--- config.mk ---
export PLATFORM = asap7
export DESIGN_NAME = counter_access_ctrl_flat
export DESIGN_NICKNAME = d
export VERILOG_FILES = /design/src/rtl/counter_pkg.sv /design/src/rtl/counter_access_ctrl_if.sv /design/src/rtl/counter_chan_seq.sv /design/src/rtl/counter_access_ctrl.sv /design/src/flat_wrapper.sv
export SDC_FILE = /design/constraint.sdc
export NUM_CORES = 1
export LEC_CHECK = 0
export ABC_AREA = 1
export BUFFER_PORTS_ARGS = -buffer_cell BUFx2_ASAP7_75t_R
export CAP_MARGIN = 25
export CORE_AREA = 0.5 0.5 20.5 20.7
export CORNER = TC
export CTS_CLUSTER_DIAMETER = 30
export DETAILED_ROUTE_END_ITERATION = 7
export DIE_AREA = 0 0 21 21.2
export HOLD_SLACK_MARGIN = 15.0
export PLACE_DENSITY = 0.47
export SLEW_MARGIN = 0
export SYNTH_ARGS = -nofsm -noshare
export SYNTH_HDL_FRONTEND = slang
export SYNTH_SLANG_ARGS = --single-unit
--- constraint.sdc ---
# times in ps, capacitances in fF
create_clock -name CLK -period 470 [get_ports CLK]
set_input_delay 94 -clock CLK [delete_from_list [all_inputs] [get_ports CLK]]
set_output_delay 94 -clock CLK [all_outputs]
set_load 0.5 [all_outputs]
--- src/rtl/counter_pkg.sv ---
// Shared encodings and widths for the three-counter access controller.
// Control-word layout, RW access modes and mode normalisation live here.
package counter_pkg;

  localparam int NUM_CH = 3;
  localparam int DATA_W = 8;
  localparam int CNT_W  = 2 * DATA_W;
  localparam int MODE_W = 3;

  typedef enum logic [1:0] {
    RW_LATCH = 2'b00,
    RW_LSB   = 2'b01,
    RW_MSB   = 2'b10,
    RW_BOTH  = 2'b11
  } rw_e;

  localparam logic [1:0] SC_READBACK = 2'b11;

  typedef struct packed {
    logic [1:0]        sc;
    rw_e               rw;
    logic [MODE_W-1:0] mode;
    logic              bcd;
  } ctrl_word_t;

  // Modes 6 and 7 alias modes 2 and 3.
  function automatic logic [MODE_W-1:0] norm_mode(input logic [MODE_W-1:0] m);
    return (m[2:1] == 2'b11) ? {1'b0, m[1:0]} : m;
  endfunction

endpackage

--- src/rtl/counter_access_ctrl_if.sv ---
// Bus-side bundle of the access controller: decoder strobes and CPU data in,
// per-counter configuration, pulses and pointers out.
interface counter_access_ctrl_if;
  import counter_pkg::*;

  logic [3:0]        WFlag;
  logic [3:0]        RFlag;
  logic [DATA_W-1:0] DIN;
  logic [MODE_W-1:0] MODE0;
  logic [MODE_W-1:0] MODE1;
  logic [MODE_W-1:0] MODE2;
  logic [2:0]        BCD;
  logic [1:0]        RWM0;
  logic [1:0]        RWM1;
  logic [1:0]        RWM2;
  logic [2:0]        CFG_WR;
  logic [2:0]        LOAD;
  logic [CNT_W-1:0]  COUNT_VAL;
  logic [2:0]        LATCH;
  logic [2:0]        RD_HI;
  logic [2:0]        ARMED;

  modport master (
    output WFlag, RFlag, DIN,
    input  MODE0, MODE1, MODE2, BCD, RWM0, RWM1, RWM2,
    input  CFG_WR, LOAD, COUNT_VAL, LATCH, RD_HI, ARMED
  );

  modport slave (
    input  WFlag, RFlag, DIN,
    output MODE0, MODE1, MODE2, BCD, RWM0, RWM1, RWM2,
    output CFG_WR, LOAD, COUNT_VAL, LATCH, RD_HI, ARMED
  );

endinterface

--- src/rtl/counter_chan_seq.sv ---
// Per-counter sequencer: programmed mode/RW/BCD, write byte pointer with held
// LSB, read byte pointer, and the one-cycle CFG_WR / LOAD / LATCH pulses.
module counter_chan_seq
  import counter_pkg::*;
(
  input  logic              clk,
  input  logic              rst,
  input  logic              cfg_en,
  input  logic              latch_en,
  input  logic              wr_en,
  input  logic              rd_en,
  input  rw_e               cfg_rw,
  input  logic [MODE_W-1:0] cfg_mode,
  input  logic              cfg_bcd,
  input  logic [DATA_W-1:0] data,
  output logic [MODE_W-1:0] mode,
  output logic              bcd,
  output rw_e               rwm,
  output logic              armed,
  output logic              rd_hi,
  output logic              cfg_wr,
  output logic              load,
  output logic              latch,
  output logic [CNT_W-1:0]  count_val
);

  logic [MODE_W-1:0] mode_q, mode_d;
  logic              bcd_q, bcd_d;
  rw_e               rw_q, rw_d;
  logic              armed_q, armed_d;
  logic              wr_hi_q, wr_hi_d;
  logic [DATA_W-1:0] lsb_q, lsb_d;
  logic              rd_hi_q, rd_hi_d;
  logic              cfg_wr_q, cfg_wr_d;
  logic              load_q, load_d;
  logic              latch_q, latch_d;
  logic [CNT_W-1:0]  cnt_q, cnt_d;

  always_comb begin
    // NOTE: every _d starts as its _q (pulses as 0) so no branch can infer a latch.
    mode_d   = mode_q;
    bcd_d    = bcd_q;
    rw_d     = rw_q;
    armed_d  = armed_q;
    wr_hi_d  = wr_hi_q;
    lsb_d    = lsb_q;
    rd_hi_d  = rd_hi_q;
    cnt_d    = cnt_q;
    cfg_wr_d = 1'b0;
    load_d   = 1'b0;
    latch_d  = 1'b0;

    if (rd_en) begin
      case (rw_q)
        RW_BOTH: rd_hi_d = ~rd_hi_q;
        RW_LSB:  rd_hi_d = 1'b0;
        RW_MSB:  rd_hi_d = 1'b1;
        default: ;
      endcase
    end

    if (cfg_en) begin
      rw_d     = cfg_rw;
      mode_d   = norm_mode(cfg_mode);
      bcd_d    = cfg_bcd;
      armed_d  = 1'b1;
      wr_hi_d  = 1'b0;
      rd_hi_d  = 1'b0;
      cfg_wr_d = 1'b1;
    end else if (latch_en) begin
      latch_d = 1'b1;
    end else if (wr_en && armed_q) begin
      case (rw_q)
        RW_LSB: begin
          load_d = 1'b1;
          cnt_d  = {{DATA_W{1'b0}}, data};
        end
        RW_MSB: begin
          load_d = 1'b1;
          cnt_d  = {data, {DATA_W{1'b0}}};
        end
        RW_BOTH: begin
          // Two-byte load: the first write only parks the LSB.
          if (!wr_hi_q) begin
            lsb_d   = data;
            wr_hi_d = 1'b1;
          end else begin
            load_d  = 1'b1;
            cnt_d   = {data, lsb_q};
            wr_hi_d = 1'b0;
          end
        end
        default: ;
      endcase
    end
  end

  always_ff @(posedge clk) begin
    // NOTE: non-blocking assignments so every flop samples pre-edge values.
    if (rst) begin
      mode_q   <= '0;
      bcd_q    <= 1'b0;
      rw_q     <= RW_LATCH;
      armed_q  <= 1'b0;
      wr_hi_q  <= 1'b0;
      lsb_q    <= '0;
      rd_hi_q  <= 1'b0;
      cfg_wr_q <= 1'b0;
      load_q   <= 1'b0;
      latch_q  <= 1'b0;
      cnt_q    <= '0;
    end else begin
      mode_q   <= mode_d;
      bcd_q    <= bcd_d;
      rw_q     <= rw_d;
      armed_q  <= armed_d;
      wr_hi_q  <= wr_hi_d;
      lsb_q    <= lsb_d;
      rd_hi_q  <= rd_hi_d;
      cfg_wr_q <= cfg_wr_d;
      load_q   <= load_d;
      latch_q  <= latch_d;
      cnt_q    <= cnt_d;
    end
  end

  assign mode      = mode_q;
  assign bcd       = bcd_q;
  assign rwm       = rw_q;
  assign armed     = armed_q;
  assign rd_hi     = rd_hi_q;
  assign cfg_wr    = cfg_wr_q;
  assign load      = load_q;
  assign latch     = latch_q;
  assign count_val = cnt_q;

endmodule

--- src/rtl/counter_access_ctrl.sv ---
// Access controller for three counters: detects strobe trailing edges, decodes
// control words, arbitrates simultaneous writes and drives three channel sequencers.
module counter_access_ctrl
  import counter_pkg::*;
(
  input  logic           CLK,
  input  logic           RST,
  counter_access_ctrl_if.slave bus
);

  logic [DATA_W-1:0] din_q, din_d;
  logic [3:0]        whist_q, whist_d;
  logic [3:0]        wlow_q, wlow_d;
  logic [2:0]        rhist_q, rhist_d;
  logic [2:0]        rlow_q, rlow_d;

  logic [3:0]        w_done;
  logic [2:0]        r_done;
  ctrl_word_t        cw;
  logic [2:0]        cfg_en, latch_en, wr_en;
  logic              rflag_unused;

  // A strobe only counts as active if it was seen low after reset, so a
  // strobe already high when reset releases never produces an access.
  always_comb begin
    din_d   = (|bus.WFlag) ? bus.DIN : din_q;
    whist_d = bus.WFlag & (whist_q | wlow_q);
    wlow_d  = ~bus.WFlag;
    rhist_d = bus.RFlag[2:0] & (rhist_q | rlow_q);
    rlow_d  = ~bus.RFlag[2:0];
  end

  assign w_done       = whist_q & ~bus.WFlag;
  assign r_done       = rhist_q & ~bus.RFlag[2:0];
  assign cw           = ctrl_word_t'(din_q);
  assign rflag_unused = bus.RFlag[3];

  // Highest-index completed write wins; the control register outranks counters.
  always_comb begin
    cfg_en   = '0;
    latch_en = '0;
    wr_en    = '0;
    if (w_done[3]) begin
      if (cw.sc != SC_READBACK) begin
        if (cw.rw == RW_LATCH) latch_en[cw.sc] = 1'b1;
        else                   cfg_en[cw.sc]   = 1'b1;
      end
    end else if (w_done[2]) begin
      wr_en[2] = 1'b1;
    end else if (w_done[1]) begin
      wr_en[1] = 1'b1;
    end else if (w_done[0]) begin
      wr_en[0] = 1'b1;
    end
  end

  always_ff @(posedge CLK) begin
    if (RST) begin
      din_q   <= '0;
      whist_q <= '0;
      wlow_q  <= '0;
      rhist_q <= '0;
      rlow_q  <= '0;
    end else begin
      din_q   <= din_d;
      whist_q <= whist_d;
      wlow_q  <= wlow_d;
      rhist_q <= rhist_d;
      rlow_q  <= rlow_d;
    end
  end

  logic [MODE_W-1:0] mode_arr [NUM_CH];
  rw_e               rwm_arr  [NUM_CH];
  logic [CNT_W-1:0]  cnt_arr  [NUM_CH];
  logic [2:0]        bcd_v, armed_v, rd_hi_v, cfg_wr_v, load_v, latch_v;

  for (genvar k = 0; k < NUM_CH; k++) begin : g_chan
    counter_chan_seq u_chan (
      .clk       (CLK),
      .rst       (RST),
      .cfg_en    (cfg_en[k]),
      .latch_en  (latch_en[k]),
      .wr_en     (wr_en[k]),
      .rd_en     (r_done[k]),
      .cfg_rw    (cw.rw),
      .cfg_mode  (cw.mode),
      .cfg_bcd   (cw.bcd),
      .data      (din_q),
      .mode      (mode_arr[k]),
      .bcd       (bcd_v[k]),
      .rwm       (rwm_arr[k]),
      .armed     (armed_v[k]),
      .rd_hi     (rd_hi_v[k]),
      .cfg_wr    (cfg_wr_v[k]),
      .load      (load_v[k]),
      .latch     (latch_v[k]),
      .count_val (cnt_arr[k])
    );
  end

  // At most one channel loads per cycle, so an OR of gated counts suffices.
  always_comb begin
    bus.COUNT_VAL = '0;
    for (int k = 0; k < NUM_CH; k++) begin
      if (load_v[k]) bus.COUNT_VAL = bus.COUNT_VAL | cnt_arr[k];
    end
  end

  assign bus.MODE0  = mode_arr[0];
  assign bus.MODE1  = mode_arr[1];
  assign bus.MODE2  = mode_arr[2];
  assign bus.RWM0   = rwm_arr[0];
  assign bus.RWM1   = rwm_arr[1];
  assign bus.RWM2   = rwm_arr[2];
  assign bus.BCD    = bcd_v;
  assign bus.ARMED  = armed_v;
  assign bus.RD_HI  = rd_hi_v;
  assign bus.CFG_WR = cfg_wr_v;
  assign bus.LOAD   = load_v;
  assign bus.LATCH  = latch_v;

endmodule

--- src/flat_wrapper.sv ---
// flat-port wrapper written by rule: the top's interface ports become plain ports
module counter_access_ctrl_flat import counter_pkg::*;
  (CLK, RST, bus_WFlag, bus_RFlag, bus_DIN, bus_MODE0, bus_MODE1, bus_MODE2, bus_BCD, bus_RWM0, bus_RWM1, bus_RWM2, bus_CFG_WR, bus_LOAD, bus_COUNT_VAL, bus_LATCH, bus_RD_HI, bus_ARMED);
  counter_access_ctrl_if bus_i ();
  input  logic CLK;
  input  logic RST;
  input wire logic [$bits(bus_i.WFlag)-1:0] bus_WFlag;
  input wire logic [$bits(bus_i.RFlag)-1:0] bus_RFlag;
  input wire logic [$bits(bus_i.DIN)-1:0] bus_DIN;
  output wire logic [$bits(bus_i.MODE0)-1:0] bus_MODE0;
  output wire logic [$bits(bus_i.MODE1)-1:0] bus_MODE1;
  output wire logic [$bits(bus_i.MODE2)-1:0] bus_MODE2;
  output wire logic [$bits(bus_i.BCD)-1:0] bus_BCD;
  output wire logic [$bits(bus_i.RWM0)-1:0] bus_RWM0;
  output wire logic [$bits(bus_i.RWM1)-1:0] bus_RWM1;
  output wire logic [$bits(bus_i.RWM2)-1:0] bus_RWM2;
  output wire logic [$bits(bus_i.CFG_WR)-1:0] bus_CFG_WR;
  output wire logic [$bits(bus_i.LOAD)-1:0] bus_LOAD;
  output wire logic [$bits(bus_i.COUNT_VAL)-1:0] bus_COUNT_VAL;
  output wire logic [$bits(bus_i.LATCH)-1:0] bus_LATCH;
  output wire logic [$bits(bus_i.RD_HI)-1:0] bus_RD_HI;
  output wire logic [$bits(bus_i.ARMED)-1:0] bus_ARMED;
  assign bus_i.WFlag = bus_WFlag;
  assign bus_i.RFlag = bus_RFlag;
  assign bus_i.DIN = bus_DIN;
  assign bus_MODE0 = bus_i.MODE0;
  assign bus_MODE1 = bus_i.MODE1;
  assign bus_MODE2 = bus_i.MODE2;
  assign bus_BCD = bus_i.BCD;
  assign bus_RWM0 = bus_i.RWM0;
  assign bus_RWM1 = bus_i.RWM1;
  assign bus_RWM2 = bus_i.RWM2;
  assign bus_CFG_WR = bus_i.CFG_WR;
  assign bus_LOAD = bus_i.LOAD;
  assign bus_COUNT_VAL = bus_i.COUNT_VAL;
  assign bus_LATCH = bus_i.LATCH;
  assign bus_RD_HI = bus_i.RD_HI;
  assign bus_ARMED = bus_i.ARMED;
  counter_access_ctrl u_core (.CLK(CLK), .RST(RST), .bus(bus_i));
endmodule
==> impl_metrics.toml, run 1 <==
[sta]
fmax_ghz = 2.549
maxSlewViolCount = 0
fin_skew_ps = 7.457
final-setup-viol-count = 0
tightest_slew_ps = 240.9
postLayoutSetupSlackWorst_ps = 77.74
rsz0062_at_grt = "no"
period_minus_slack_ps = 392.3
hold_violations = 0
slew_headroom_pct = 24.71
fin_crit_sh_pct = 83.46
tns_ps = 0

[power_and_ir_drop]
combPwrFrac_pct = 4.2
clkPwrFrac_pct = 54.0
power.switching_w = 0.0001765
p_leak_nw = 95.21
peakVddDrop_uv = 2211
swShare_pct = 21.95
pwr-share-seq_pct = 41.8
power_density_mw_per_mm2 = 7316
internal-power_w = 0.0006276

[setup_path]
rr_endpoint = "u_core.g_chan[0].u_chan.count_val[3]"
cp-start-kind = "flip-flop"
slowest_delay_ps = 88
crit_arrival_ps = 298
ff2ff_setup_slack_ps = 127
r2r_start = "u_core.g_chan[0].u_chan.rwm[1]"
setup.worst_path.end_class = "output pin"
cp_max_fo = 9
crit_chain = "INVx1 -> AO221x1 -> BUFx2"
crit_type = "flip-flop to output pin"
setup.worst_path.start = "u_core.g_chan[2].u_chan.load"
crit_end = "bus_COUNT_VAL[11]"
ff2ff_path_depth = 8
timing.critical_path.required_ps = 376
slowest_stage = "DFFHQNx1"

[clock_tree]
numCtsBuffers = 17
cts_htree_levels = 4
cts_tree = "done"
clock_latency_ps = 87
clockBufferDepth = 2
cts_resized = 0
cts_hold_buf = 0
postCtsSetupBuffers = 0
cts_root_buf = "BUFx4"
clk_pin_slew_ps = 17
cts.sinks = 130

[logic_synthesis]
avgSynthCellArea_sq_um = 0.1301
synth_area_sq_um = 98.47
synthesis.nets = 775
synth-seq-cells = 130
synth_top_area_share_pct = 38.50
yosysMostFrequentCell = "DFFHQNx1"
yosys_warnings = 1
synth_area_leaders = "DFFHQNx1 38%, OAI21x1 9.8%, AOI21x1 8.8%, NOR2x1 6.8%, NAND3x1 6.7%"
synth_commonest_cells = "130 x DFFHQNx1, 112 x INVx1, 83 x OAI21x1, 76 x NOR2x1, 74 x AOI21x1"
synth-main-ff-cell = "DFFHQNx1"
synth_top_cell_by_area = "DFFHQNx1"
yosysUniqueCellTypes = 32
synthCells = 757
ys_seq_area_share_pct = 38.50
async_flop_share_pct = 0

[global_routing]
grt_util_m2_pct = 15.72
grt_pass1_wl_mm = 3.294
gr-usage-m4_pct = 1.749
grt_pass1_vias = 5735
grt_use_m3_pct = 11.07
grt-ovfl-total = 0
busiest_layer = "M2"
grt_max_degree = 81
grt_use_total_pct = 6.090

[routing]
final_antenna_net_count = 0
drt-total-wl_mm = 2.175
drc = 0
firstDrtPassIters = 4
viasPerCell = 6.621
drtIter0Drc = 122
routedWlPerCell_um = 2.297
dr_total_vias = 6270

[placed_design]
place_inst = 915
pre_cts_slack_ps = 107.0
gp_congestion = 0.5277
dpl-instance-area_sq_um = 103.2
portBuffers = 65
dp_hpwl_mm = 1.492

[die]
coreArea_sq_um = 398.1
initial_core_util_pct = 24.73
ios = 67
num_rows = 74
die_w_um = 21
die-area_sq_um = 445.2
dieHeight_um = 21.20

[min_path]
hold_path.class = "input pin to flip-flop"
hold_start = "bus_WFlag[3]"

[finish]
final_cells = 947
fin_nets = 804
syn_to_final_growth_pct = 11.62
design_area_sq_um = 109.9
num_antenna_cells = 0
drive_gt1_share_pct = 19.27

[run_status]
status = "completed"

[run]
maxCapViolations = 0
==> kinds of logic (layout without fill, tap and decap cells) <==
logic type	after synthesis	after routing	synth area share, %
flops	130	130	38.50
compound gates	214	214	26.34
xor+xnor	1	1	0.1629
buf+inv	185	227	10.91
simple gates	227	227	24.09
==> through the flow <==
stage                     utilization, %  total power (W)  hold WS (ps)
after floorplan                        -        0.0003738         49.60
after global placement             25.92        0.0003810         51.47
final                              27.61        0.0008042         21.56
after CTS                          27.61        0.0008087         20.56
after global routing               27.61        0.0008209         16.80
after detailed placement           25.92        0.0003811         51.54
==> layout make-up <==
| class | count | area (sq um) |
|---|---|---|
| Fill cell | 1830 | 288.2 |
| Timing Repair Buffer | 76 | 5.832 |
| Tap cell | 148 | 4.316 |
| Multi-Input combinational cell | 442 | 49.82 |
| Sequential cell | 130 | 37.91 |
| Clock inverter | 4 | 0.4228 |
| Inverter | 119 | 5.336 |
| Clock buffer | 28 | 6.284 |
==> worst min-delay path by stage <==
stage	end	cells after the start
global placement	u_core.g_chan[0].u_chan.mode[2]	1
global route	u_core.rlow_q[0]	2
finish	u_core.wlow_q[3]	2
floorplan	u_core.g_chan[0].u_chan.mode[2]	1
CTS	u_core.rlow_q[0]	2
detailed placement	u_core.g_chan[0].u_chan.mode[2]	1
==> power by group through the flow <==
| stage | combinational [W] | clock [W] | sequential, W |
|---|---|---|---|
| detailed placement | 0.0000341 | 0 | 0.000347 |
| floorplan | 0.0000308 | 0 | 0.000343 |
| finish | 0.0000335 | 0.000434 | 0.000336 |
| CTS | 0.0000342 | 0.000438 | 0.000337 |
| global placement | 0.0000341 | 0 | 0.000347 |
| global route | 0.0000356 | 0.000450 | 0.000336 |
==> worst max-delay path: cells and delay by family (launching register included) <==
kind,cells,cell delay (ps)
AOI/OAI and AO/OA,1,48
DFF,1,88
buffers and inverters,2,76
==> flip-flops by register name (all words and copies together) (netlist names), 4 cells and up <==
signal,cells
u_core.g_chan.u_chan.mode,9
u_core.cw,8
u_core.wlow_q,4
u_core.g_chan.u_chan.count_val,48
u_core.g_chan.u_chan.rwm,6
u_core.g_chan.u_chan.lsb_q,24
u_core.whist_q,4
==> metal layers <==
layer | up-vias | routed length, um | part of all wire, %
M2 | 3522 | 1049 | 48
M6 | 0 | 0 | 0
M3 | 195 | 990 | 46
M1 | 2499 | - | -
M7 | - | 0 | 0
M5 | 0 | 40 | 1.8
M4 | 54 | 95 | 4.4
==> layout by cell type (no fill, tap or decap), types with 7 or more instances in the layout <==
cell	synthesis	routed
AO22x1	16	16
BUFx3	5	10
OAI22x1	14	14
NAND3x1	41	41
NAND2x1	61	61
AOI21x1	74	74
AND3x1	10	10
OAI21x1	83	83
INVx2	6	7
INVx1	112	111
DFFHQNx1	130	130
NAND2x2	7	7
NOR2x1	76	76
AND2x2	19	19
BUFx10	0	21
AO221x1	16	16
BUFx2	54	66
(Power assumes the default switching activity.)
==> run 2, diff against run 1 <==
==> constraint.sdc (replaced) <==
# times in ps, capacitances in fF
create_clock -name CLK -period 400 [get_ports CLK]
set_input_delay 80 -clock CLK [delete_from_list [all_inputs] [get_ports CLK]]
set_output_delay 80 -clock CLK [all_outputs]
set_load 0.5 [all_outputs]
==> impl_metrics.toml, run 2 (same netlist as run 1, synthesis figures left out) <==
[run_status]
status = "completed"

[finish]
final_common_cell = "DFFHQNx1"
num_antenna_cells = 0
drive_gt1_share_pct = 20.96
final_cell_mix = "130 x DFFHQNx1, 111 x INVx1, 83 x OAI21x1"
syn_to_final_growth_pct = 11.83
final_cells = 964
fin_nets = 824
largest_reg_flops = 48
n_fill_cell = 1819

[die]
ios = 67
num_rows = 74
die_w_um = 21
coreArea_sq_um = 398.1
initial_core_util_pct = 24.73
dieHeight_um = 21.20
die-area_sq_um = 445.2

[routing]
dr_total_vias = 6224
drc = 0
final_antenna_net_count = 0
firstDrtPassIters = 4
drtIter0Drc = 99
viasPerCell = 6.456
routedWlPerCell_um = 2.240
drt-total-wl_mm = 2.159

[sta]
final-setup-viol-count = 0
period_minus_slack_ps = 348.1
hold_violations = 0
maxSlewViolCount = 0
fin_skew_ps = 5.493
fmax_ghz = 2.872
slew_headroom_pct = 43.62
tns_ps = 0
holdWs_ps = 19.35
rsz0062_at_grt = "no"
tightest_slew_ps = 180.4
fin_crit_sh_pct = 87.03

[clock_tree]
postCtsSetupBuffers = 0
clockBufferDepth = 2
cts_root_buf = "BUFx4"
cts_resized = 0
cts_htree_levels = 4
cts.sinks = 130
numCtsBuffers = 17
clock_latency_ps = 84
cts_tree = "done"
clk_pin_slew_ps = 15

[global_routing]
grt-ovfl-total = 0
grt_pass1_wl_mm = 3.286
grt_pass1_vias = 5713
grt_max_degree = 62
grt_use_total_pct = 6.057

[power_and_ir_drop]
power_density_mw_per_mm2 = 7742
power_w = 0.0008526
p_leak_nw = 95.04
peakVddDrop_uv = 2326

[setup_path]
crit_arrival_ps = 268
cp_max_fo = 9
timing.critical_path.required_ps = 320
crit_type = "flip-flop to output pin"
setup.worst_path.end_class = "output pin"
cp-start-kind = "flip-flop"

[run]
maxCapViolations = 0

[placed_design]
portBuffers = 65
gp_congestion = 0.5411
dp_hpwl_mm = 1.544
place_inst = 924

[min_path]
hold_path.class = "input pin to flip-flop"
==> run 2: changes by cell type in the layout (fill, tap and decap cells not counted), sizes merged <==
cell / previous run / this run
BUF: 104 / 124
INV: 123 / 120
==> run 2: path summary, 6_finish.rpt <==
| kind | startpoint | endpoint | slack (ps) | cells after the start |
|---|---|---|---|---|
| max reg2reg | u_core.g_chan[1].u_chan.rwm[1] | u_core.g_chan[1].u_chan.count_val[8] | 87 | 6 |
| max | u_core.g_chan[1].u_chan.load | bus_COUNT_VAL[4] | 52 | 4 |
| min | bus_DIN[3] | u_core.cw[3] | 19 | 3 |
| min reg2reg | u_core.g_chan[0].u_chan.mode[1] | u_core.g_chan[0].u_chan.mode[1] | 52 | 1 |
==> run 2: worst max-delay path, stage by stage (launching register included) <==
cell	delay (ps)
DFFHQNx1	50
BUFx3	31
INVx1	34
AO221x1	44
BUFx2	23
==> run 2: timing repair <==
| item | CTS | global route |
|---|---|---|
| endpoints found under the hold margin | 7 | 4 |
| hold buffers | 7 | 4 |
| endpoints found under the setup margin | 0 | 0 |
==> run 2: stage by stage <==
| step | setup WS, ps | area (sq um) | utilization (%) |
|---|---|---|---|
| floorplan | 120.8 | 98.47 | - |
| global placement | 76.27 | 104.1 | 26.14 |
| detailed placement | 75.67 | 104.1 | 26.14 |
| CTS | 49.13 | 109.8 | 27.59 |
| global route | 37.45 | 110.1 | 27.66 |
| finish | 51.87 | 110.1 | 27.66 |
==> run 2: area by class of cell <==
class / instances / area (sq um) / share of cell area, %
tap: 148 / 4.316 / 3.919
inverter: 119 / 5.336 / 4.846
clock inverter: 1 / 0.07290 / 0.06620
clock buffer: 28 / 5.190 / 4.713
sequential: 130 / 37.91 / 34.42
timing repair buffer: 96 / 7.480 / 6.792
multi-input combinational: 442 / 49.82 / 45.24
==> run 2: routing by layer <==
layer / routed length (um) / track usage, %
M5: 43 / 1.446
M3: 965 / 10.76
M7: 0 / 0
M4: 92 / 1.520
M6: 0 / 0
M2: 1057 / 16.07
==> run 2: power by group <==
group	internal, W	switching (W)	leakage [nW]
Sequential	0.000390	0.00000485	28.6
Combinational	0.0000134	0.0000304	58.8
Clock	0.000263	0.000151	7.67
